This run uses the IHP SG13G2 PDK with a modified .lib file. The gates' delay, capacitance and power values were changed, so the results differ from those of the original IHP SG13G2. The other PDK files (.lef, .gds, wire RC) are unchanged.

`src/rtl/fp_mul_operand_feeder.sv`:
```
// fp_mul_operand_feeder
//   Elastic operand FIFO in front of a combinational FP32 multiplier. The
//   returned product is captured into a valid/ready output register.
//   Optional build macro: FP_SPECIAL_CASE_EN. When defined, operands are
//   classified and special results (NaN/Inf/zero) override the multiplier.
//
//   Output FSM:
//   state   | meaning
//   S_EMPTY | result register empty, o_out_valid = 0
//   S_FULL  | result register holds a product, o_out_valid = 1
module fp_mul_operand_feeder #(
  parameter int DEPTH = 4
) (
  input  logic                   i_clk,
  input  logic                   i_rst,
  input  logic                   i_in_valid,
  output logic                   o_in_ready,
  input  logic [31:0]            i_in_a,
  input  logic [31:0]            i_in_b,
  output logic [31:0]            o_mul_a,
  output logic [31:0]            o_mul_b,
  input  logic [31:0]            i_mul_p,
  output logic                   o_out_valid,
  input  logic                   i_out_ready,
  output logic [31:0]            o_out_p,
  output logic [3:0]             o_out_flags,
  output logic [$clog2(DEPTH):0] o_fifo_count
);

  localparam int AW = $clog2(DEPTH);
  localparam logic [AW:0] CNT_FULL = DEPTH[AW:0];

  typedef enum logic {S_EMPTY = 1'b0, S_FULL = 1'b1} state_t;

  logic [63:0]   r_mem [DEPTH];
  logic [AW-1:0] r_wr_ptr;
  logic [AW-1:0] r_rd_ptr;
  logic [AW:0]   r_count;
  state_t        r_state;
  state_t        w_next;
  logic [31:0]   r_out_p;
  logic [3:0]    r_out_flags;

  logic          w_push;
  logic          w_pop;
  logic          w_nonempty;
  logic [63:0]   w_head;
  logic [31:0]   w_load_p;
  logic [3:0]    w_flags;

  assign w_nonempty   = (r_count != '0);
  assign o_in_ready   = (r_count != CNT_FULL);
  assign w_push       = i_in_valid && o_in_ready;
  assign w_pop        = w_nonempty && (!o_out_valid || i_out_ready);
  assign w_head       = r_mem[r_rd_ptr];
  assign o_mul_a      = w_nonempty ? w_head[63:32] : 32'h0;
  assign o_mul_b      = w_nonempty ? w_head[31:0]  : 32'h0;
  assign o_fifo_count = r_count;
  assign o_out_p      = r_out_p;
  assign o_out_flags  = r_out_flags;

`ifdef FP_SPECIAL_CASE_EN
  // {nan, inf, zero, denorm} of a single operand
  function automatic logic [3:0] classify(input logic [31:0] x);
    logic e_zero, e_max, m_zero;
    e_zero = (x[30:23] == 8'h00);
    e_max  = (x[30:23] == 8'hFF);
    m_zero = (x[22:0] == 23'h0);
    return {e_max && !m_zero, e_max && m_zero, e_zero && m_zero, e_zero && !m_zero};
  endfunction

  logic [3:0] w_cls_a;
  logic [3:0] w_cls_b;
  logic       w_sign;

  assign w_cls_a = classify(w_head[63:32]);
  assign w_cls_b = classify(w_head[31:0]);
  assign w_sign  = w_head[63] ^ w_head[31];

  // Combine operand classes; inf times zero/denorm is invalid, so it reports nan
  always_comb begin
    w_flags    = w_cls_a | w_cls_b;
    w_flags[3] = w_flags[3]
               | (w_cls_a[2] & (w_cls_b[1] | w_cls_b[0]))
               | (w_cls_b[2] & (w_cls_a[1] | w_cls_a[0]));
  end

  // Special-result override, denormals flushed to signed zero
  always_comb begin
    w_load_p = i_mul_p;
    if (w_flags[3])
      w_load_p = 32'h7FC0_0000;
    else if (w_flags[2])
      w_load_p = {w_sign, 8'hFF, 23'h0};
    else if (w_flags[1] || w_flags[0])
      w_load_p = {w_sign, 31'h0};
  end
`else
  assign w_flags  = 4'h0;
  assign w_load_p = i_mul_p;
`endif

  // Operand storage; occupancy gates validity, so no reset is needed here
  always_ff @(posedge i_clk) begin
    if (w_push) r_mem[r_wr_ptr] <= {i_in_a, i_in_b};
  end

  // FIFO pointers and occupancy
  always_ff @(posedge i_clk or posedge i_rst) begin
    if (i_rst) begin
      r_wr_ptr <= '0;
      r_rd_ptr <= '0;
      r_count  <= '0;
    end else begin
      if (w_push) r_wr_ptr <= r_wr_ptr + 1'b1;
      if (w_pop)  r_rd_ptr <= r_rd_ptr + 1'b1;
      if (w_push && !w_pop)      r_count <= r_count + 1'b1;
      else if (!w_push && w_pop) r_count <= r_count - 1'b1;
    end
  end

  // Output FSM state register
  always_ff @(posedge i_clk or posedge i_rst) begin
    if (i_rst) r_state <= S_EMPTY;
    else       r_state <= w_next;
  end

  // Output FSM next state: a pop always (re)fills the register
  always_comb begin
    w_next = r_state;
    case (r_state)
      S_EMPTY: if (w_pop) w_next = S_FULL;
      S_FULL:  if (i_out_ready && !w_pop) w_next = S_EMPTY;
      default: w_next = S_EMPTY;
    endcase
  end

  // Output FSM outputs
  always_comb begin
    o_out_valid = (r_state == S_FULL);
  end

  // Result register loads on every pop and otherwise holds
  always_ff @(posedge i_clk or posedge i_rst) begin
    if (i_rst) begin
      r_out_p     <= 32'h0;
      r_out_flags <= 4'h0;
    end else if (w_pop) begin
      r_out_p     <= w_load_p;
      r_out_flags <= w_flags;
    end
  end

endmodule

```
`config.mk`:
```
export PLATFORM = ihp-sg13g2
export DESIGN_NAME = fp_mul_operand_feeder
export DESIGN_NICKNAME = d
export VERILOG_FILES = /design/src/rtl/fp_mul_operand_feeder.sv
export SDC_FILE = /design/constraint.sdc
export NUM_CORES = 1
export LEC_CHECK = 0
export BUFFER_PORTS_ARGS = -buffer_cell sg13g2_buf_2
export CORE_ASPECT_RATIO = 0.5
export CORE_MARGIN = 20
export CORE_UTILIZATION = 25
export CTS_BUF_LIST = sg13g2_buf_8
export DETAILED_ROUTE_END_ITERATION = 7
export LIB_FILES = /design/modified/sg13g2_stdcell_typ_1p20V_25C.lib
export PLACE_DENSITY = 0.51
export SYNTH_ARGS = -nofsm -noshare
export SYNTH_HDL_FRONTEND = slang
export SYNTH_SLANG_ARGS = --single-unit
```
`constraint.sdc`:
```
create_clock -name i_clk -period 1.9 [get_ports i_clk]
set_input_delay 0.19 -clock i_clk [delete_from_list [all_inputs] [get_ports i_clk]]
set_output_delay 0.19 -clock i_clk [all_outputs]
set_load 0.01 [all_outputs]
```
`ihp-sg13g2_excerpts/config.mk`:
```
# Some lines of ihp-sg13g2/config.mk
# The design's config.mk overrides what is set with ?=.
export DONT_USE_CELLS += \
sg13g2_lgcp_1 \
sg13g2_sighold \
sg13g2_slgcp_1 \
sg13g2_dfrbp_2
export CORE_MARGIN ?= 17.5
export PLACE_DENSITY ?= 0.65
export MIN_ROUTING_LAYER    ?= Metal2
export MAX_ROUTING_LAYER    ?= Metal5
```
`ihp-sg13g2_excerpts/tech.lef`:
```
# Some lines of ihp-sg13g2/lef/sg13g2_tech.lef
LAYER Metal2
  TYPE ROUTING ;
  DIRECTION VERTICAL ;
  PITCH 0.48 ;
  WIDTH 0.20 ;
END Metal2
LAYER Metal3
  TYPE ROUTING ;
  DIRECTION HORIZONTAL ;
  PITCH 0.42 ;
  WIDTH 0.20 ;
END Metal3
LAYER Metal4
  TYPE ROUTING ;
  DIRECTION VERTICAL ;
  PITCH 0.48 ;
  WIDTH 0.20 ;
END Metal4
LAYER Metal5
  TYPE ROUTING ;
  DIRECTION HORIZONTAL ;
  PITCH 0.42 ;
  WIDTH 0.20 ;
END Metal5
# Some lines of ihp-sg13g2/lef/sg13g2_stdcell.lef
SITE CoreSite
  CLASS CORE ;
  SIZE 0.48 BY 3.78 ;
END CoreSite
```
`ihp-sg13g2_excerpts/setRC.tcl`:
```
# Some lines of ihp-sg13g2/setRC.tcl
# kohm/um and pF/um, for estimates until the routed wires are extracted.
set_layer_rc -layer Metal2 -resistance 2.53519E-03 -capacitance 1.69121E-04
set_layer_rc -layer Metal3 -resistance 1.54329E-03 -capacitance 1.82832E-04
set_layer_rc -layer Metal4 -resistance 6.31424E-04 -capacitance 1.66454E-04
set_layer_rc -layer Metal5 -resistance 6.84051E-04 -capacitance 8.57431E-05
set_wire_rc -signal -resistance 2.07259E-03 -capacitance 1.73072E-04
set_wire_rc -clock -resistance 2.48603E-03 -capacitance 1.44812E-04
```
`ihp-sg13g2_excerpts/modified/cells.lib`:
```
/* modified .lib (not the original values) */
/* An excerpt, not the whole library; the values are the modified ones that the flow read. It holds,
   for a selection of cell families, the type with the most total area after synthesis (run 1). It
   also covers part of the worst setup path after layout (run 1). Some of that path's arcs have
   their delay table, with only the index points near the path's slews and loads. Of an arc's
   conditions, only those that set its delay on the path are kept. The other tables are samples, cut
   to their first index points. Other cells, attributes and tables are omitted. */
/* /design/modified/sg13g2_stdcell_typ_1p20V_25C.lib (modified) */
library (sg13g2_stdcell_typ_1p20V_25C) {
  delay_model : table_lookup;
  capacitive_load_unit (1,pf);
  leakage_power_unit : "1pW";
  time_unit : "1ns";
  voltage_unit : "1V";
  nom_voltage : 1.2;
  power_lut_template (POWER_7x7ds1) {
    variable_1 : input_transition_time;
    variable_2 : total_output_net_capacitance;
  }
  lu_table_template (TIMING_DELAY_7x7ds1) {
    variable_1 : input_net_transition;
    variable_2 : total_output_net_capacitance;
  }
  power_lut_template (passive_POWER_7x1ds1) {
    variable_1 : input_transition_time;
  }
  cell (sg13g2_a221oi_1) {
    area : 14.5152;
    cell_leakage_power : 105.764;
    pin (Y) {
      direction : "output";
      function : "!((A1*A2)+(B1*B2)+C1)";
      timing () {
        related_pin : "A1";
        timing_sense : negative_unate;
        timing_type : combinational;
        cell_rise (TIMING_DELAY_7x7ds1) {
          index_1 ("0.0186, 0.0966");
          index_2 ("0.001, 0.0234, 0.039");
          values ( \
            "0.11213, 0.322718, 0.467167", \
            "0.141894, 0.35469, 0.499499" \
          );
        }
      }
    }
    pin (A1) {
      direction : "input";
      capacitance : 0.00370819;
    }
    pin (A2) {
      direction : "input";
      capacitance : 0.00375309;
    }
    pin (B1) {
      direction : "input";
      capacitance : 0.00365566;
    }
    pin (B2) {
      direction : "input";
      capacitance : 0.00377574;
    }
    pin (C1) {
      direction : "input";
      capacitance : 0.00356988;
    }
  }
  cell (sg13g2_and2_1) {
    area : 9.072;
    cell_leakage_power : 118.345;
    pin (X) {
      direction : "output";
      function : "(A*B)";
      timing () {
        related_pin : "A";
        timing_sense : positive_unate;
        timing_type : combinational;
        cell_rise (TIMING_DELAY_7x7ds1) {
          index_1 ("0.0186, 0.0966");
          index_2 ("0.001, 0.0234");
          values ( \
            "0.0835348, 0.170203", \
            "0.124094, 0.211989" \
          );
        }
      }
    }
    pin (A) {
      direction : "input";
      capacitance : 0.00249171;
    }
    pin (B) {
      direction : "input";
      capacitance : 0.0024854;
    }
  }
  cell (sg13g2_buf_16) {
    area : 45.36;
    pin (X) {
      direction : "output";
      function : "A";
      timing () {
        related_pin : "A";
        timing_sense : positive_unate;
        timing_type : combinational;
        cell_fall (TIMING_DELAY_7x7ds1) {
          index_1 ("0.0186, 0.0966");
          index_2 ("0.001, 0.3744, 0.624");
          values ( \
            "0.0776412, 0.159359, 0.203334", \
            "0.123193, 0.206502, 0.250369" \
          );
        }
      }
    }
    pin (A) {
      direction : "input";
      capacitance : 0.0226764;
    }
  }
  cell (sg13g2_buf_2) {
    area : 9.072;
    pin (X) {
      direction : "output";
      function : "A";
      timing () {
        related_pin : "A";
        timing_sense : positive_unate;
        timing_type : combinational;
        cell_rise (TIMING_DELAY_7x7ds1) {
          index_1 ("0.0186, 0.0966");
          index_2 ("0.001, 0.0468");
          values ( \
            "0.068964, 0.155228", \
            "0.115015, 0.202609" \
          );
        }
      }
    }
    pin (A) {
      direction : "input";
      capacitance : 0.00348362;
    }
  }
  cell (sg13g2_buf_8) {
    area : 23.5872;
    cell_leakage_power : 616.494;
    pin (X) {
      direction : "output";
      function : "A";
      timing () {
        related_pin : "A";
        timing_sense : positive_unate;
        timing_type : combinational;
        cell_fall (TIMING_DELAY_7x7ds1) {
          index_1 ("0.0186, 0.0966, 0.174");
          index_2 ("0.001, 0.1872");
          values ( \
            "0.0775402, 0.158158", \
            "0.123244, 0.20535", \
            "0.153673, 0.23844" \
          );
        }
      }
    }
    pin (A) {
      direction : "input";
      capacitance : 0.0113925;
    }
  }
  cell (sg13g2_dfrbpq_1) {
    area : 48.9888;
    cell_leakage_power : 280.784;
    pin (Q) {
      direction : "output";
      function : "IQ";
    }
    pin (CLK) {
      direction : "input";
      capacitance : 0.0026312;
      internal_power () {
        rise_power (passive_POWER_7x1ds1) {
          index_1 ("0.0186, 0.0966");
          values ( \
            "0.00983165, 0.00948784" \
          );
        }
      }
    }
    pin (D) {
      direction : "input";
      capacitance : 0.00134864;
    }
    pin (RESET_B) {
      direction : "input";
      capacitance : 0.00483233;
    }
    ff (IQ,IQN) {
      clear : "RESET_B'";
      clocked_on : "CLK";
      next_state : "D";
    }
  }
  cell (sg13g2_dfrbpq_2) {
    area : 50.8032;
    pin (Q) {
      direction : "output";
      function : "IQ";
      timing () {
        related_pin : "CLK";
        timing_sense : non_unate;
        timing_type : rising_edge;
        cell_fall (TIMING_DELAY_7x7ds1) {
          index_1 ("0.0186, 0.0966");
          index_2 ("0.001, 0.0468");
          values ( \
            "0.248526, 0.341462", \
            "0.304516, 0.397344" \
          );
        }
      }
    }
    pin (CLK) {
      direction : "input";
      capacitance : 0.00264011;
    }
    pin (D) {
      direction : "input";
      capacitance : 0.00135212;
    }
    pin (RESET_B) {
      direction : "input";
      capacitance : 0.00487418;
    }
    ff (IQ,IQN) {
      clear : "RESET_B'";
      clocked_on : "CLK";
      next_state : "D";
    }
  }
  cell (sg13g2_inv_1) {
    area : 5.4432;
    cell_leakage_power : 35.2818;
    pin (Y) {
      direction : "output";
      function : "!(A)";
      timing () {
        related_pin : "A";
        timing_sense : negative_unate;
        timing_type : combinational;
        cell_rise (TIMING_DELAY_7x7ds1) {
          index_1 ("0.0186, 0.0966, 0.174");
          index_2 ("0.001, 0.0234, 0.039");
          values ( \
            "0.0300245, 0.123949, 0.18708", \
            "0.0581568, 0.185973, 0.251619", \
            "0.0722106, 0.235104, 0.308406" \
          );
        }
      }
    }
    pin (A) {
      direction : "input";
      capacitance : 0.00321154;
    }
  }
  cell (sg13g2_mux2_1) {
    area : 18.144;
    cell_leakage_power : 125.633;
    pin (X) {
      direction : "output";
      function : "(!S*A0)+(S*A1)";
      internal_power () {
        related_pin : "S";
        rise_power (POWER_7x7ds1) {
          index_1 ("0.0186, 0.0966");
          index_2 ("0.001, 0.0234, 0.039");
          values ( \
            "0.00780602, 0.00813334, 0.00815699", \
            "0.00772747, 0.00803819, 0.00808841" \
          );
        }
      }
    }
    pin (A0) {
      direction : "input";
      capacitance : 0.00269713;
    }
    pin (A1) {
      direction : "input";
      capacitance : 0.00279807;
    }
    pin (S) {
      direction : "input";
      capacitance : 0.0048988;
    }
  }
  cell (sg13g2_mux4_1) {
    area : 38.1024;
    pin (X) {
      direction : "output";
      function : "(A0*(!S0*!S1))+(A1*(S0*!S1))+(A2*(!S0*S1))+(A3*(S0*S1))";
      timing () {
        related_pin : "S0";
        timing_sense : negative_unate;
        timing_type : combinational;
        when : "(A2 * !A3 * S1)";
        cell_rise (TIMING_DELAY_7x7ds1) {
          index_1 ("0.0186, 0.0966");
          index_2 ("0.001, 0.0234");
          values ( \
            "0.18281, 0.266658", \
            "0.221603, 0.30579" \
          );
        }
      }
    }
    pin (A0) {
      direction : "input";
      capacitance : 0.00269893;
    }
    pin (A1) {
      direction : "input";
      capacitance : 0.00267695;
    }
    pin (A2) {
      direction : "input";
      capacitance : 0.00269762;
    }
    pin (A3) {
      direction : "input";
      capacitance : 0.00275753;
    }
    pin (S0) {
      direction : "input";
      capacitance : 0.00800132;
    }
    pin (S1) {
      direction : "input";
      capacitance : 0.00486751;
    }
  }
  cell (sg13g2_nand2_1) {
    area : 7.2576;
    cell_leakage_power : 69.0588;
    pin (Y) {
      direction : "output";
      function : "!(A*B)";
      timing () {
        related_pin : "A";
        timing_sense : negative_unate;
        timing_type : combinational;
        cell_rise (TIMING_DELAY_7x7ds1) {
          index_1 ("0.0186, 0.0966, 0.174");
          index_2 ("0.001, 0.0234, 0.039");
          values ( \
            "0.0336226, 0.128553, 0.192542", \
            "0.0646843, 0.191679, 0.257951", \
            "0.0801854, 0.241696, 0.315882" \
          );
        }
      }
    }
    pin (A) {
      direction : "input";
      capacitance : 0.00305909;
    }
    pin (B) {
      direction : "input";
      capacitance : 0.00315681;
    }
  }
  cell (sg13g2_nor2b_1) {
    area : 9.072;
    cell_leakage_power : 87.2729;
    pin (Y) {
      direction : "output";
      function : "!(A+!B_N)";
      timing () {
        related_pin : "B_N";
        timing_sense : positive_unate;
        timing_type : combinational;
        cell_rise (TIMING_DELAY_7x7ds1) {
          index_1 ("0.0186, 0.0966");
          index_2 ("0.001, 0.0234");
          values ( \
            "0.114306, 0.323086", \
            "0.167632, 0.376806" \
          );
        }
      }
      internal_power () {
        related_pin : "B_N";
        rise_power (POWER_7x7ds1) {
          index_1 ("0.0186, 0.0966, 0.174");
          index_2 ("0.001, 0.0234, 0.039");
          values ( \
            "0.00301243, 0.00312791, 0.00311966", \
            "0.00294364, 0.00309146, 0.00315614", \
            "0.00292062, 0.00305638, 0.0030611" \
          );
        }
      }
    }
    pin (A) {
      direction : "input";
      capacitance : 0.00365435;
    }
    pin (B_N) {
      direction : "input";
      capacitance : 0.00283241;
    }
  }
  cell (sg13g2_o21ai_1) {
    area : 9.072;
    cell_leakage_power : 60.7872;
    pin (Y) {
      direction : "output";
      function : "!((A1+A2)*B1)";
      timing () {
        related_pin : "A1";
        timing_sense : negative_unate;
        timing_type : combinational;
        cell_rise (TIMING_DELAY_7x7ds1) {
          index_1 ("0.0186, 0.0966, 0.174");
          index_2 ("0.001, 0.0234");
          values ( \
            "0.108283, 0.362276", \
            "0.154464, 0.414772", \
            "0.184492, 0.459699" \
          );
        }
      }
    }
    pin (A1) {
      direction : "input";
      capacitance : 0.00350641;
    }
    pin (A2) {
      direction : "input";
      capacitance : 0.00347422;
    }
    pin (B1) {
      direction : "input";
      capacitance : 0.00333802;
    }
  }
  cell (sg13g2_tiehi) {
    area : 7.2576;
    cell_leakage_power : 38.3236;
    pin (L_HI) {
      direction : "output";
      function : "1";
    }
  }
  cell (sg13g2_xnor2_1) {
    area : 14.5152;
    cell_leakage_power : 142.18;
    pin (Y) {
      direction : "output";
      function : "!(A^B)";
      timing () {
        related_pin : "A";
        timing_sense : non_unate;
        timing_type : combinational;
        cell_rise (TIMING_DELAY_7x7ds1) {
          index_1 ("0.0186, 0.0966");
          index_2 ("0.001, 0.0234, 0.039");
          values ( \
            "0.0766985, 0.262845, 0.389649", \
            "0.115532, 0.308202, 0.435519" \
          );
        }
      }
    }
    pin (A) {
      direction : "input";
      capacitance : 0.00725211;
    }
    pin (B) {
      direction : "input";
      capacitance : 0.00656392;
    }
  }
}
```
The following results are with the modified .lib, not the original.
Word-level counts from Yosys, hierarchy flattened
Memories as Yosys holds them, arrays and structs flattened.
Cells that the tools add are included.
Word-level totals
  register bits after elaboration: 40
  RAM bits: 256
  memories kept: 1
Operators by class
  add/sub/neg operators: 4
  equal/unequal tests: 1
  mux-type cells: 9
  bitwise logic cells: 1
  reductions and logical operators: 11
Memories
  r_mem: depth 4, bits a word 64, read ports 1, clocked after memory_dff 0, write ports 1, RTL line 35  | logic [63:0] r_mem [DEPTH];
Operators with widths (number)
  32-bit 2-to-1 mux: 2
  3-bit 2-to-1 mux: 2
  1-bit logical AND: 5
  2-bit by 1-bit adder with 2-bit output, second input constant: 2
  1-bit 2-to-1 mux: 4
  3-bit by 1-bit adder with 3-bit output, second input constant: 1
  1-bit logical NOT: 3
  3-bit != test, second input constant: 1
  3-bit nonzero test: 1
  3-bit by 1-bit subtractor with 3-bit output, second input constant: 1
  1-bit case mux with 2 select lines: 1
  2-bit nonzero test: 1
  1-bit logical OR: 1
  1-bit NOT: 1

Logic depth before layout (Yosys ltp)
Gate-level depths: netlist (run 1).
  depth in word-level cells: 7
  gate-level depth with buffers: 7
  gate-level depth less buffers: 4

Worst setup path before layout (run 1)
OpenSTA, ideal clock, no wires.
  path kind: register to register
  start: register r_count[0] (netlist: o_fifo_count[0])
  end: memory r_mem[1][10]
  data arrival time: 1455 ps
  slack: 263 ps
  stages on the path, launching flop included: 8
  period minus slack after synthesis: 1637 ps
  path through: dfrbpq_1 > buf_16 > nor2_2 > a21oi_2 > nor2b_1 > buf_4 > buf_8 > mux2_1
Between the ends
  longest elaborated chain between the ends: 4
Ends and longest elaborated chain
  start: declaration: RTL line 38  | logic [AW:0] r_count;
  start signal: assignment: RTL line 117  | if (w_push && !w_pop) r_count <= r_count + 1'b1;
  start signal: assignment: RTL line 118  | else if (!w_push && w_pop) r_count <= r_count - 1'b1;
  3-bit != test: RTL line 52  | assign o_in_ready = (r_count != CNT_FULL);
  1-bit logical AND: RTL line 53  | assign w_push = i_in_valid && o_in_ready;
  1-bit 2-to-1 mux: RTL line 105  | if (w_push) r_mem[r_wr_ptr] <= {i_in_a, i_in_b};
  1-bit 2-to-1 mux (not written as such): RTL line 105
  end: declaration: RTL line 35
No other way between the ends.

Final worst setup path (run 1)
  start: register r_rd_ptr[0]
  end: output o_mul_a[22]
Between the ends
  longest elaborated chain between the ends: 2
Ends and longest elaborated chain
  start: declaration: RTL line 37  | logic [AW-1:0] r_rd_ptr;
  start signal: assignment: RTL line 116  | if (w_pop) r_rd_ptr <= r_rd_ptr + 1'b1;
  memory read 4 x 64 bit
  32-bit 2-to-1 mux: RTL line 56  | assign o_mul_a = w_nonempty ? w_head[63:32] : 32'h0;
  end: declaration: RTL line 20  | output logic [31:0] o_mul_a,
No other way between the ends.

Use of the excerpt's cells after synthesis (run 1)
Cells by type
  dfrbpq_1: number 296, total area 14500.7 µm²
  mux2_1: number 288, total area 5225.5 µm²
  mux4_1: number 64, total area 2438.6 µm²
  nor2b_1: number 68, total area 616.9 µm²
  buf_8: number 15, total area 353.8 µm²
  buf_16: number 7, total area 317.5 µm²
  buf_2: number 17, total area 154.2 µm²
  xnor2_1: number 3, total area 43.5 µm²
  nand2_1: number 5, total area 36.3 µm²
  a221oi_1: number 2, total area 29.0 µm²
  and2_1: number 2, total area 18.1 µm²
  inv_1: number 2, total area 10.9 µm²
  o21ai_1: number 1, total area 9.1 µm²
  tiehi: number 1, total area 7.3 µm²
  other types (16): number 40, total area 437.3 µm²
  all cells: number 811, total area 24198.7 µm²

Worst setup path after layout (run 1), arc by arc
Loads are pin plus wire capacitance. Wire resistance can move a delay away from a plain table lookup.
Launch
  path kind: register to output
  launch clock arrival: 0.4068 ns
Arcs
  dfrbpq_2: arc CLK to Q, edges rise to fall, wire delay to the input 0.0000 ns, input transition 0.0385 ns, load capacitance 0.0245 pF, arc delay 0.3103 ns
  buf_8: arc A to X, edges fall to fall, wire delay to the input 0.0002 ns, input transition 0.0745 ns, load capacitance 0.0753 pF, arc delay 0.1420 ns
  buf_16: arc A to X, edges fall to fall, wire delay to the input 0.0005 ns, input transition 0.0538 ns, load capacitance 0.0875 pF, arc delay 0.1165 ns
  buf_16: arc A to X, edges fall to fall, wire delay to the input 0.0026 ns, input transition 0.0398 ns, load capacitance 0.0678 pF, arc delay 0.1040 ns
  mux4_1: arc S0 to X, edges fall to rise, wire delay to the input 0.0026 ns, input transition 0.0351 ns, load capacitance 0.0119 pF, arc delay 0.2318 ns
  nor2b_1: arc B_N to Y, edges rise to rise, wire delay to the input 0.0002 ns, input transition 0.0703 ns, load capacitance 0.0040 pF, arc delay 0.1780 ns
  buf_2: arc A to X, edges rise to rise, wire delay to the input 0.0000 ns, input transition 0.0870 ns, load capacitance 0.0135 pF, arc delay 0.1331 ns
At the end point
  data arrival time: 1.6289 ns
  required time: 1.7100 ns
  slack: 0.0811 ns

The following results are with the modified .lib, not the original.
==> key figures, run 1 <==
STA
  • Worst-Margin Slew: 0.3136 ns
  • Setup repair after global routing missed its margin: yes
  • Final period util: 95.73%
  • Slew headroom: 87.49%
  • Fmax achieved: about 0.55 GHz
  • Final setup viols: 0
  • Final Skew: roughly 0.013 ns
  • Max-fanout violation count: 0
  • Slew Limit Fails: 0
  • Post-route setup TNS: 0 ns
  • Final hold vios: 0
  • Crit path time final: 1.819 ns
  • Worst setup margin: 0.08109 ns

Critical path
  • Worst r2r path cells: 7
  • Critical Path Source: r_rd_ptr[0]
  • Instance count on the critical path: 6
  • Crit Path Category: flip-flop to primary output
  • RR Endpoint: r_mem[1][39]
  • CP delay by family, top: buffers and inverters
  • CP max-delay cell: dfrbpq_2
  • Flop2flop setup slack: around 0.12 ns
  • Top cell by count, worst path: buf_16
  • CP Data Required Time: between 1.5 and 2 ns
  • Setup crit start kind: flip-flop
  • Max incr delay on CP: 0.31 ns
  • CP arrival: 1.63 ns
  • R2R Path Start: o_fifo_count[0]
  • WP buf/inv: 4
  • Crit path cell chain: buf_8, buf_16, buf_16, mux4_1, nor2b_1, buf_2
  • Crit path to: o_mul_a[22]
  • CP Max Fanout: 7
  • Critical Path Sink Type: primary output

Final layout
  • N_diodes: 0
  • Nets: 1,572
  • Area of the multi-input gates: 8745 um2
  • Finished Layout Cells: 1,473
  • Most frequent cells in the layout: dfrbpq_1 (291), mux2_1 (288), tiehi (256)
  • # fillers: 5,942
  • Area growth from synthesis to layout: 30.11%
  • Final Util: 33.24%
  • Register area: around 15,000 um2
  • Most common cell after layout, fill and taps aside: dfrbpq_1
  • Proportion of layout cells with a drive suffix above 1: 25.53%

GRT
  • Largest net degree at the start of global routing: 9
  • Metal4 global-route usage: less than 1%
  • Vias in the first global route: 9,122
  • Initial antenna violation count: 0
  • GR peak layer: Metal2
  • Grt Metal3 use: between 7 and 8%
  • GRT Overall Usage: 4.939%
  • GR Overflow Total: 0
  • Metal2 Use GR: 13.08%
  • First-pass GRT wire length: approximately 72,000 um

Yosys
  • Sequential-to-total area share from yosys stat: 59.92%
  • Area contributors post-synth: dfrbpq_1 (60%), mux2_1 (22%), mux4_1 (10%), nor2b_1 (2.5%), buf_8 (1.5%)
  • Synth Instances: 811
  • Dominant cell type by area after synthesis: dfrbpq_1
  • Post-synthesis compound-gate area fraction: less than 1%
  • Simple-gate share of the synthesized area: 3.194%
  • Multiplexer share of the synthesized area: roughly a third
  • Post-Syn Area: 24,200 um2
  • Post-synth top area share: 59.92%
  • Syn Area/Cell: roughly 30 um2
  • Cell variety after synth: 30
  • XOR/XNOR Fraction of Synth Area: 0.3599%
  • FF+latch count, synth: 296
  • Main combinational cell family by area after synthesis: multiplexers
  • Synth warn: 1
  • Top FF cell, synth: dfrbpq_1

Route
  • Via count: 7,929
  • Metal2 WL: 29,450 um
  • First-pass DRT Iterations: 4
  • Via-to-Cell Ratio: 5.383
  • DRC viols: 0
  • WL Metal4: approximately 380 um
  • Metal3 wire len: 18,130 um
  • Total Routed Length: 47,970 um
  • ANT nets after route: 0
  • Drt wl/cell: 32.57 um
  • Initial DRC count: 229

Placement
  • Placed Cells: 1,310
  • Dpl hpwl: between 30,000 and 40,000 um
  • Port buffer count: 200
  • Worst slack, placed: 0.01866 ns
  • RePlAce Congestion: 0.4599

Min path
  • Hold/Removal Path Class: primary input to flip-flop

Floorplan
  • Top-Level Pins: about 210
  • Die area: 124,800 um2
  • Tapcell Cnt: 0
  • DIE WIDTH: around 480 um
  • Area of the core: between 90,000 and 100,000 um2
  • Num rows: 57
  • Die Span Y: 260.0 um
  • Starting Density: 25.54%

Run status
  • Status: completed

Clocking
  • Clock Sinks: 296
  • Inserted Clock Buffers: 46
  • CTS tree: done
  • H-Tree Depth: 3
  • Clk Latency, worst-skew pair: 0.42 ns
  • Root buf cell: buf_8
  • Longest Clk Path Bufs: 3
  • Clock slew at reported path FFs: 0.04 ns

Pwr
  • Leakage: 2768 nW
  • P per Cell Area: 810.4 nW/um2
  • Overall power: 25.52 mW
  • Max VDD drop: 9373 uV

Run
  • Max cap viols: 0
==> flip-flops by register name, indices dropped and copies added, names as in the netlist <==
signal / cells
r_wr_ptr: 2
o_out_valid: 1
r_mem: 256
o_out_p: 32
r_rd_ptr: 2
o_fifo_count: 3
==> power by group <==
group,total (mW),internal (mW),switching (mW)
registers,12.4,11.3,1.05
logic,9.59,5.77,3.82
clock network,3.54,1.87,1.66
total,25.5,19.0,6.53
==> worst reg2reg max path: cells and delay by family, from the launching register on <==
| family | cells | stage delay, ns |
|---|---|---|
| DFF | 1 | 0.30 |
| muxes | 1 | 0.20 |
| buffers and inverters | 3 | 0.61 |
| and+or+nand+nor | 2 | 0.38 |
| AOI/OAI and AO/OA | 1 | 0.12 |
==> per-layer routing <==
metal   up-vias  share of wire (%)
Metal1     4335                  -
Metal2     3562                 61
Metal3       32                 38
Metal4        0               0.79
Metal5        -                  0
==> worst min-delay path by stage <==
stage	start	to	slack, ns	cells past startpoint
final	i_in_a[28]	r_mem[0][60]	0.05	2
after detailed placement	r_mem[0][1]	r_mem[0][1]	0.42	1
after CTS	i_in_b[10]	r_mem[1][10]	0.00005	2
after global placement	r_mem[2][8]	r_mem[2][8]	0.42	1
after floorplan	i_in_b[10]	r_mem[2][10]	0.34	1
after global routing	i_in_a[28]	r_mem[0][60]	0.001	2
==> metrics by stage <==
stage / instance area, um2 / hold slack (ns)
5_1_grt: 31490 / 0.001082
3_5_place_dp: 27840 / 0.4188
6_report: 31490 / 0.05118
2_1_floorplan: 26070 / 0.3445
3_3_place_gp: 27840 / 0.4166
4_1_cts: 30840 / 0.00005013
==> cell families after synthesis <==
kind of cell | Yosys count
muxes | 352
DFF | 296
buffers and inverters | 64
xor gates and xnor gates | 6
other | 2
AOI/OAI and AO/OA | 7
and+or+nand+nor | 84
==> cells in the mapped netlist (3+ instances only) <==
library cell and n:
buf_8 15, nand2_1 5, nor2b_1 68, mux2_1 288, xnor2_1 3, buf_16 7
mux4_1 64, buf_2 17, xor2_1 3, buf_4 10, buf_1 13, dfrbpq_1 296
==> final cells by class <==
class,count,area share (%)
clock buffer,49,3.671
inverter,2,0.03458
multi-input combinational,449,27.78
sequential,296,46.08
tie,260,5.993
timing repair buffer,417,16.44
==> what timing repair did <==
action                                  CTS  global route
setup buffers                            11            13
hold buffers                             78            12
hold endpoints to repair                165            32
endpoints found under the setup margin   64           199
gates resized for setup                  69            63
pin swaps                                 1             0
(Power assumes the default switching activity.)
==> inputs of run 2 (changes only) <==
ABC_AREA = 1   (was not set)
PLACE_DENSITY = 0.5   (was 0.51)
The following results are with the modified .lib, not the original.
==> key figures, run 2 <==
Pwr
  • Clock network power share: 13.9% (about the same)
  • Max VDD drop: 13,710 uV (+46%)
  • Overall power: 25.68 mW (+0.65%)
  • P per Cell Area: 778.6 nW/um2 (-3.9%)
  • Comb pwr share: 38.8% (+1.2 points)
  • Flop pwr share: 47.3% (-1.3 points)
  • Switching power total: 8.288 mW (+27%)
  • Leakage: 2978 nW (+7.6%)
  • Int Pwr: 17.39 mW (-8.4%)
  • Sw frac: 32.27% (+6.7 points)

Critical path
  • Max incr delay on CP: 0.31 ns (about the same)
  • CP Data Required Time: 1.71 ns (about the same)
  • Crit Path Category: flip-flop to primary output
  • CP max-delay cell: dfrbpq_2
  • Instance count on the critical path: 9 (+3)
  • Worst r2r path cells: 9 (+2)
  • CP arrival: 1.71 ns (+0.08 ns)
  • Crit path cell chain: inv_4, buf_16, buf_16, buf_16, buf_16, a21oi_1, o21ai_1, a21oi_1, buf_2
  • Top cell by count, worst path: buf_16
  • Critical Path Sink Type: primary output
  • WP buf/inv: 6 (+2)
  • Setup crit start kind: flip-flop
  • CP Max Fanout: 7 (unchanged)
  • CP delay by family, top: buffers and inverters

Final layout
  • Max reg flops: 256 (unchanged)
  • Design area: 32,980 um2 (+4.8%)
  • Most frequent cells in the layout: a21oi_1 (364), dfrbpq_1 (293), buf_2 (258)
  • Final Util: 32.40% (-0.84 points)
  • Most common cell after layout, fill and taps aside: a21oi_1
  • Proportion of layout cells with a drive suffix above 1: 25.16% (-0.36 points)
  • Area growth from synthesis to layout: 26.54%
  • N_diodes: 0 (unchanged)
  • Nets: 2,265 (+44%)
  • Largest register by flop count: r_mem

Yosys
  • Top FF cell, synth: dfrbpq_1
  • Synth Instances: 1,516 (+87%)
  • Cell variety after synth: 23 (-23%)
  • Dominant cell type by area after synthesis: dfrbpq_1
  • Syn Area/Cell: 17.19 um2 (-42%)
  • Most numerous cell in the Yosys netlist: a21oi_1
  • Area contributors post-synth: dfrbpq_1 (56%), a21oi_1 (13%), nor2_2 (4.7%), nand2b_1 (4.5%), nor2_1 (4.1%)
  • Synth warn: 1 (unchanged)
  • Sequential-to-total area share from yosys stat: 55.63% (-4.3 points)
  • Post-synth top area share: 55.63% (-4.3 points)
  • Post-synth top cells: a21oi_1 (381), dfrbpq_1 (296), nor2_1 (148)
  • FF+latch count, synth: 296 (unchanged)
  • Post-Syn Area: 26,070 um2 (+7.7%)

Route
  • Initial DRC count: 351 (+53%)
  • DRC viols: 0 (unchanged)
  • ANT nets after route: 0 (unchanged)
  • First-pass DRT Iterations: 5 (+1)
  • Via-to-Cell Ratio: 5.106 (-5.1%)
  • Metal2 WL: 32,320 um (+9.7%)
  • Via count: 11,060 (+39%)
  • WL Metal4: 171 um (-55%)
  • Drt wl/cell: 24.33 um (-25%)
  • Metal3 wire len: 20,200 um (+11%)
  • Total Routed Length: 52,700 um (+9.9%)

Run
  • Max cap viols: 0 (unchanged)

GRT
  • GR Overflow Total: 0 (unchanged)
  • Largest net degree at the start of global routing: 9 (unchanged)
  • Vias in the first global route: 11,755 (+29%)
  • GRT Overall Usage: 5.033% (+0.094 points)
  • Initial antenna violation count: 0 (unchanged)
  • First-pass GRT wire length: 80,530 um (+13%)

STA
  • Worst-Margin Slew: 0.2834 ns (-0.03024 ns)
  • Crit path time final: 1.903 ns (+0.08434 ns)
  • Slew headroom: 88.70% (+1.2 points)
  • Fmax achieved: 0.5254 GHz (-4.4%)
  • Final period util: 100.2% (+4.4 points)
  • Final setup viols: 1 (+1)
  • Max-fanout violation count: 0 (unchanged)
  • Final hold vios: 0 (unchanged)
  • Worst setup margin: -0.003259 ns (-0.08434 ns)
  • Setup repair after global routing missed its margin: yes
  • Final Skew: 0.01181 ns (-0.001224 ns)
  • Slew Limit Fails: 0 (unchanged)

Clocking
  • Root buf cell: buf_8
  • Clk Latency, worst-skew pair: 0.42 ns (about the same)
  • Inserted Clock Buffers: 46 (unchanged)
  • Clock slew at reported path FFs: 0.04 ns (about the same)
  • Clock Sinks: 296 (unchanged)
  • Longest Clk Path Bufs: 3 (unchanged)
  • CTS tree: done
  • H-Tree Depth: 3 (unchanged)

Placement
  • Dpl hpwl: 40,950 um (+13%)
  • Port buffer count: 200 (unchanged)
  • Post-Place Cell Area: 30,260 um2 (+8.7%)
  • RePlAce Congestion: 0.4604 (+0.11%)

Floorplan
  • Die area: 133,300 um2 (+6.8%)
  • Area of the core: 101,800 um2 (+7.5%)
  • Starting Density: 25.60% (+0.060 points)
  • DIE WIDTH: 496.6 um (+3.5%)
  • Num rows: 59 (+3.5%)
  • Tapcell Cnt: 0 (unchanged)
  • Top-Level Pins: 205 (unchanged)
  • Die Span Y: 268.3 um (+3.2%)

Run status
  • Violated checks: negative setup slack
  • Status: complete, but fails checks

Min path
  • Hold/Removal Path Class: primary input to flip-flop
  • Hold depth: 3 (+1)
run 2: cell types whose count changed after synthesis, sizes merged, moves of 52 or more:
cell,delta
nor2b,-68
nand2b,+128
nor2,+259
mux2,-255
nand3,+68
o21ai,+64
buf,+52
a21oi,+382
mux4,-64
inv,+143
run 2: cell type report:
type                       count  area, um2
timing repair buffer         457       5536
fill                        6799      68820
inverter                     145      820.1
tie                          260       1887
clock buffer                  49       1156
multi-input combinational    959       9079
sequential                   296      14510
run 2: cell families (layout without fill, tap and decap cells):
| group | after synthesis | in the layout | synth area share, % |
|---|---|---|---|
| xor+xnor | 5 | 5 | 0.2784 |
| buf+inv | 259 | 651 | 9.850 |
| compound gates | 450 | 450 | 15.75 |
| other cells | 2 | 260 | 0.05569 |
| simple gates | 471 | 471 | 16.14 |
| flops | 296 | 296 | 55.63 |
| mux | 33 | 33 | 2.297 |
run 2: metal layers:
layer | GRT usage [%] | share of wire (%) | up-vias
Metal1 | - | - | 6229
Metal2 | 13.17 | 61 | 4803
Metal3 | 7.488 | 38 | 26
Metal4 | 0 | 0.32 | 2
Metal5 | 0 | 0.028 | -
run 2: power by group through the flow:
| stage | Combinational [mW] | Clock (mW) | Sequential [mW] |
|---|---|---|---|
| 6_report | 9.97 | 3.56 | 12.2 |
| 5_1_grt | 11.1 | 3.93 | 12.4 |
| 4_1_cts | 10.1 | 3.70 | 12.2 |
| 3_5_place_dp | 9.04 | 0 | 12.3 |
| 3_3_place_gp | 8.96 | 0 | 12.2 |
| 2_1_floorplan | 5.62 | 0 | 12.0 |
run 2: metrics by stage:
| stage | setup WS, ns | cells | hold WS [ns] | setup TNS [ns] |
|---|---|---|---|---|
| global placement | 0.05004 | 2077 | 0.4230 | 0 |
| CTS | -0.05634 | 2163 | 0.05826 | -1.569 |
| global route | -0.1725 | 2166 | 0.06494 | -7.329 |
| finish | -0.003259 | 2166 | 0.09667 | -0.003259 |
| floorplan | 0.2681 | 1774 | 0.3448 | 0 |
| detailed placement | 0.01704 | 2077 | 0.4233 | 0 |
run 2: worst min-delay path, stage by stage:
cell     delay (ns)
buf_2          0.07
inv_1          0.12
a21oi_1        0.09
run 2: worst paths after layout:
| path | start | end | slack (ns) |
|---|---|---|---|
| max in group asynchronous | i_rst | o_out_p[13] | 1.10 |
| min in group asynchronous | i_rst | o_fifo_count[2] | 0.31 |
| max reg2reg | o_fifo_count[1] | r_mem[0][23] | 0.13 |
| min reg2reg | o_out_p[6] | o_out_p[6] | 0.44 |
| min | i_in_a[15] | r_mem[1][47] | 0.1 |
| max | r_rd_ptr[0] | o_mul_b[23] | -0.003 |
run 2: repair_timing:
| action | CTS | global route |
|---|---|---|
| setup buffers | 5 | 3 |
| gates resized for setup | 122 | 29 |
| cloned | 0 | 0 |
| hold buffers | 32 | 0 |
| endpoints found under the hold margin | 32 | 0 |
| endpoints found under the setup margin | 64 | 148 |
| pin swaps | 56 | 20 |
==> inputs of run 3 (changes only) <==
PLACE_DENSITY = 0.52   (was 0.5)
The following results are with the modified .lib, not the original.
==> key figures, run 3 (synthesis results as in run 2) <==
Run status
  • Status: complete, but fails checks
  • Violated checks: negative setup slack

Run
  • Max cap viols: 0 (unchanged)

Route
  • DRC viols: 0 (unchanged)
  • Via-to-Cell Ratio: 5.190 (+1.6%)
  • ANT nets after route: 0 (unchanged)
  • Metal2 WL: 33,140 um (+2.5%)
  • Initial DRC count: 354 (+0.85%)
  • Metal3 wire len: 19,780 um (-2.1%)
  • First-pass DRT Iterations: 4 (-1)
  • Via count: 11,189 (+1.2%)
  • Drt wl/cell: 24.65 um (+1.3%)
  • WL Metal4: 231 um (+35%)
  • Total Routed Length: 53,150 um (+0.85%)

Clocking
  • Clock Sinks: 296 (unchanged)
  • Root buf cell: buf_8
  • CTS tree: done
  • H-Tree Depth: 3 (unchanged)
  • Clock slew at reported path FFs: 0.04 ns (about the same)
  • Inserted Clock Buffers: 46 (unchanged)
  • Clk Latency, worst-skew pair: 0.41 ns (about the same)
  • Longest Clk Path Bufs: 3 (unchanged)

Critical path
  • CP Max Fanout: 8 (+1)
  • Setup crit start kind: flip-flop
  • CP arrival: 1.73 ns (+0.02 ns)
  • Top cell by count, worst path: buf_16
  • CP max-delay cell: dfrbpq_2
  • Crit Path Category: flip-flop to primary output
  • Crit path cell chain: inv_4, buf_16, buf_16, buf_16, buf_16, buf_1, o21ai_1, a21oi_1, buf_2
  • CP Data Required Time: 1.71 ns (about the same)
  • Max incr delay on CP: 0.31 ns (about the same)
  • Critical Path Sink Type: primary output

Final layout
  • Nets: 2,255 (-0.44%)
  • Proportion of layout cells with a drive suffix above 1: 24.86% (-0.30 points)
  • # fillers: 6,788 (-0.16%)
  • Most frequent cells in the layout: a21oi_1 (366), dfrbpq_1 (291), tiehi (256)
  • Max reg flops: 256 (unchanged)
  • Final Util: 32.40% (about the same)
  • Largest register by flop count: r_mem
  • Finished Layout Cells: 2,156 (-0.46%)
  • Area growth from synthesis to layout: 26.54% (about the same)
  • Most common cell after layout, fill and taps aside: a21oi_1
  • N_diodes: 0 (unchanged)

STA
  • Final hold vios: 0 (unchanged)
  • Fmax achieved: 0.5221 GHz (-0.64%)
  • Max-fanout violation count: 0 (unchanged)
  • Final period util: 100.8% (+0.64 points)
  • Slew headroom: 87.68% (-1.0 points)
  • Final Skew: 0.008414 ns (-0.003398 ns)
  • Worst setup margin: -0.01550 ns (-0.01225 ns)
  • Slew Limit Fails: 0 (unchanged)
  • Final setup viols: 1 (unchanged)
  • Worst-Margin Slew: 0.3089 ns (+0.02550 ns)
  • Crit path time final: 1.916 ns (+0.01225 ns)
  • Setup repair after global routing missed its margin: yes

Placement
  • RePlAce Congestion: 0.4587 (-0.37%)
  • Placed Cells: 2,067 (-0.48%)
  • Dpl hpwl: 41,030 um (+0.20%)
  • Port buffer count: 200 (unchanged)

Floorplan
  • Tapcell Cnt: 0 (unchanged)
  • Starting Density: 25.60% (unchanged)
  • Num rows: 59 (unchanged)
  • Area of the core: 101,800 um2 (unchanged)
  • DIE WIDTH: 496.6 um (unchanged)
  • Top-Level Pins: 205 (unchanged)
  • Die area: 133,300 um2 (unchanged)
  • Die Span Y: 268.3 um (unchanged)

Pwr
  • Max VDD drop: 16,430 uV (+20%)
  • Overall power: 25.72 mW (+0.14%)
  • Clock network power share: 13.8% (about the same)
  • Comb pwr share: 38.8% (about the same)
  • P per Cell Area: 779.8 nW/um2 (+0.15%)
  • Leakage: 2981 nW (+0.11%)
  • Flop pwr share: 47.4% (about the same)
  • Int Pwr: 17.41 mW (about the same)
  • Sw frac: 32.30% (+0.032 points)
  • Switching power total: 8.308 mW (+0.24%)

GRT
  • Largest net degree at the start of global routing: 9 (unchanged)
  • GR Overflow Total: 0 (unchanged)
  • GRT Overall Usage: 5.012% (-0.021 points)
  • First-pass GRT wire length: 80,050 um (-0.60%)
  • Vias in the first global route: 11,528 (-1.9%)
  • Initial antenna violation count: 0 (unchanged)

Min path
  • Hold/Removal Path Class: primary input to flip-flop
## run 3: path summary, 6_finish.rpt
check / from / end / slack, ns / cells past startpoint
min in group asynchronous: i_rst / o_out_p[31] / 0.35 / 2
hold reg to reg: o_out_p[7] / o_out_p[7] / 0.44 / 1
setup reg to reg: o_fifo_count[0] / r_mem[1][18] / 0.15 / 10
max in group asynchronous: i_rst / o_out_p[7] / 1.08 / 4
hold / removal: i_in_a[22] / r_mem[3][54] / 0.09 / 3
setup / recovery: r_rd_ptr[0] / o_mul_b[8] / -0.02 / 9
## run 3: power by group through the flow
stage          Clock [mW]  Combinational [mW]  Sequential, mW
6_report             3.55                9.98            12.2
5_1_grt              3.88                11.2            12.4
4_1_cts              3.66                9.75            12.2
3_5_place_dp            0                9.01            12.3
3_3_place_gp            0                8.94            12.3
2_1_floorplan           0                5.62            12.0
## run 3: stage by stage
stage          setup slack [ns]  setup TNS, ns  instance area (um2)  hold slack, ns
4_1_cts                -0.08209        -0.9974                32490         0.06154
3_5_place_dp           -0.02230       -0.02396                30230          0.4229
2_1_floorplan            0.2681              0                27940          0.3448
6_report               -0.01550       -0.01550                32980         0.09314
5_1_grt                 -0.1978         -6.176                32980         0.06357
3_3_place_gp            0.07906              0                30220          0.4230
## run 3: timing repair
action,4_1_cts,5_1_grt
resized for setup,106,48
hold endpoints to repair,32,0
setup buffers,1,7
hold buffers,32,0
pin swaps,50,38
endpoints found under the setup margin,64,183
## run 3: routing by layer
| metal | share of wire [%] | vias up | track usage [%] |
|---|---|---|---|
| Metal2 | 62 | 4926 | 13.39 |
| Metal1 | - | 6201 | - |
| Metal4 | 0.43 | 2 | 0 |
| Metal3 | 37 | 60 | 7.234 |
| Metal5 | 0.0056 | - | 0 |
## run 3: area by class of cell
class / instances / area, um2 / share of cell area (%)
sequential: 296 / 14510 / 43.99
timing repair buffer: 447 / 5538 / 16.79
inverter: 145 / 827.4 / 2.509
tie: 260 / 1887 / 5.721
clock buffer: 49 / 1156 / 3.504
multi-input combinational: 959 / 9065 / 27.48
## run 3: critical path: cells and delay by family (launching register included)
kind                   cells  cell delay [ns]
buffers and inverters      7             0.71
DFF                        1             0.31
AOI/OAI and AO/OA          2             0.29
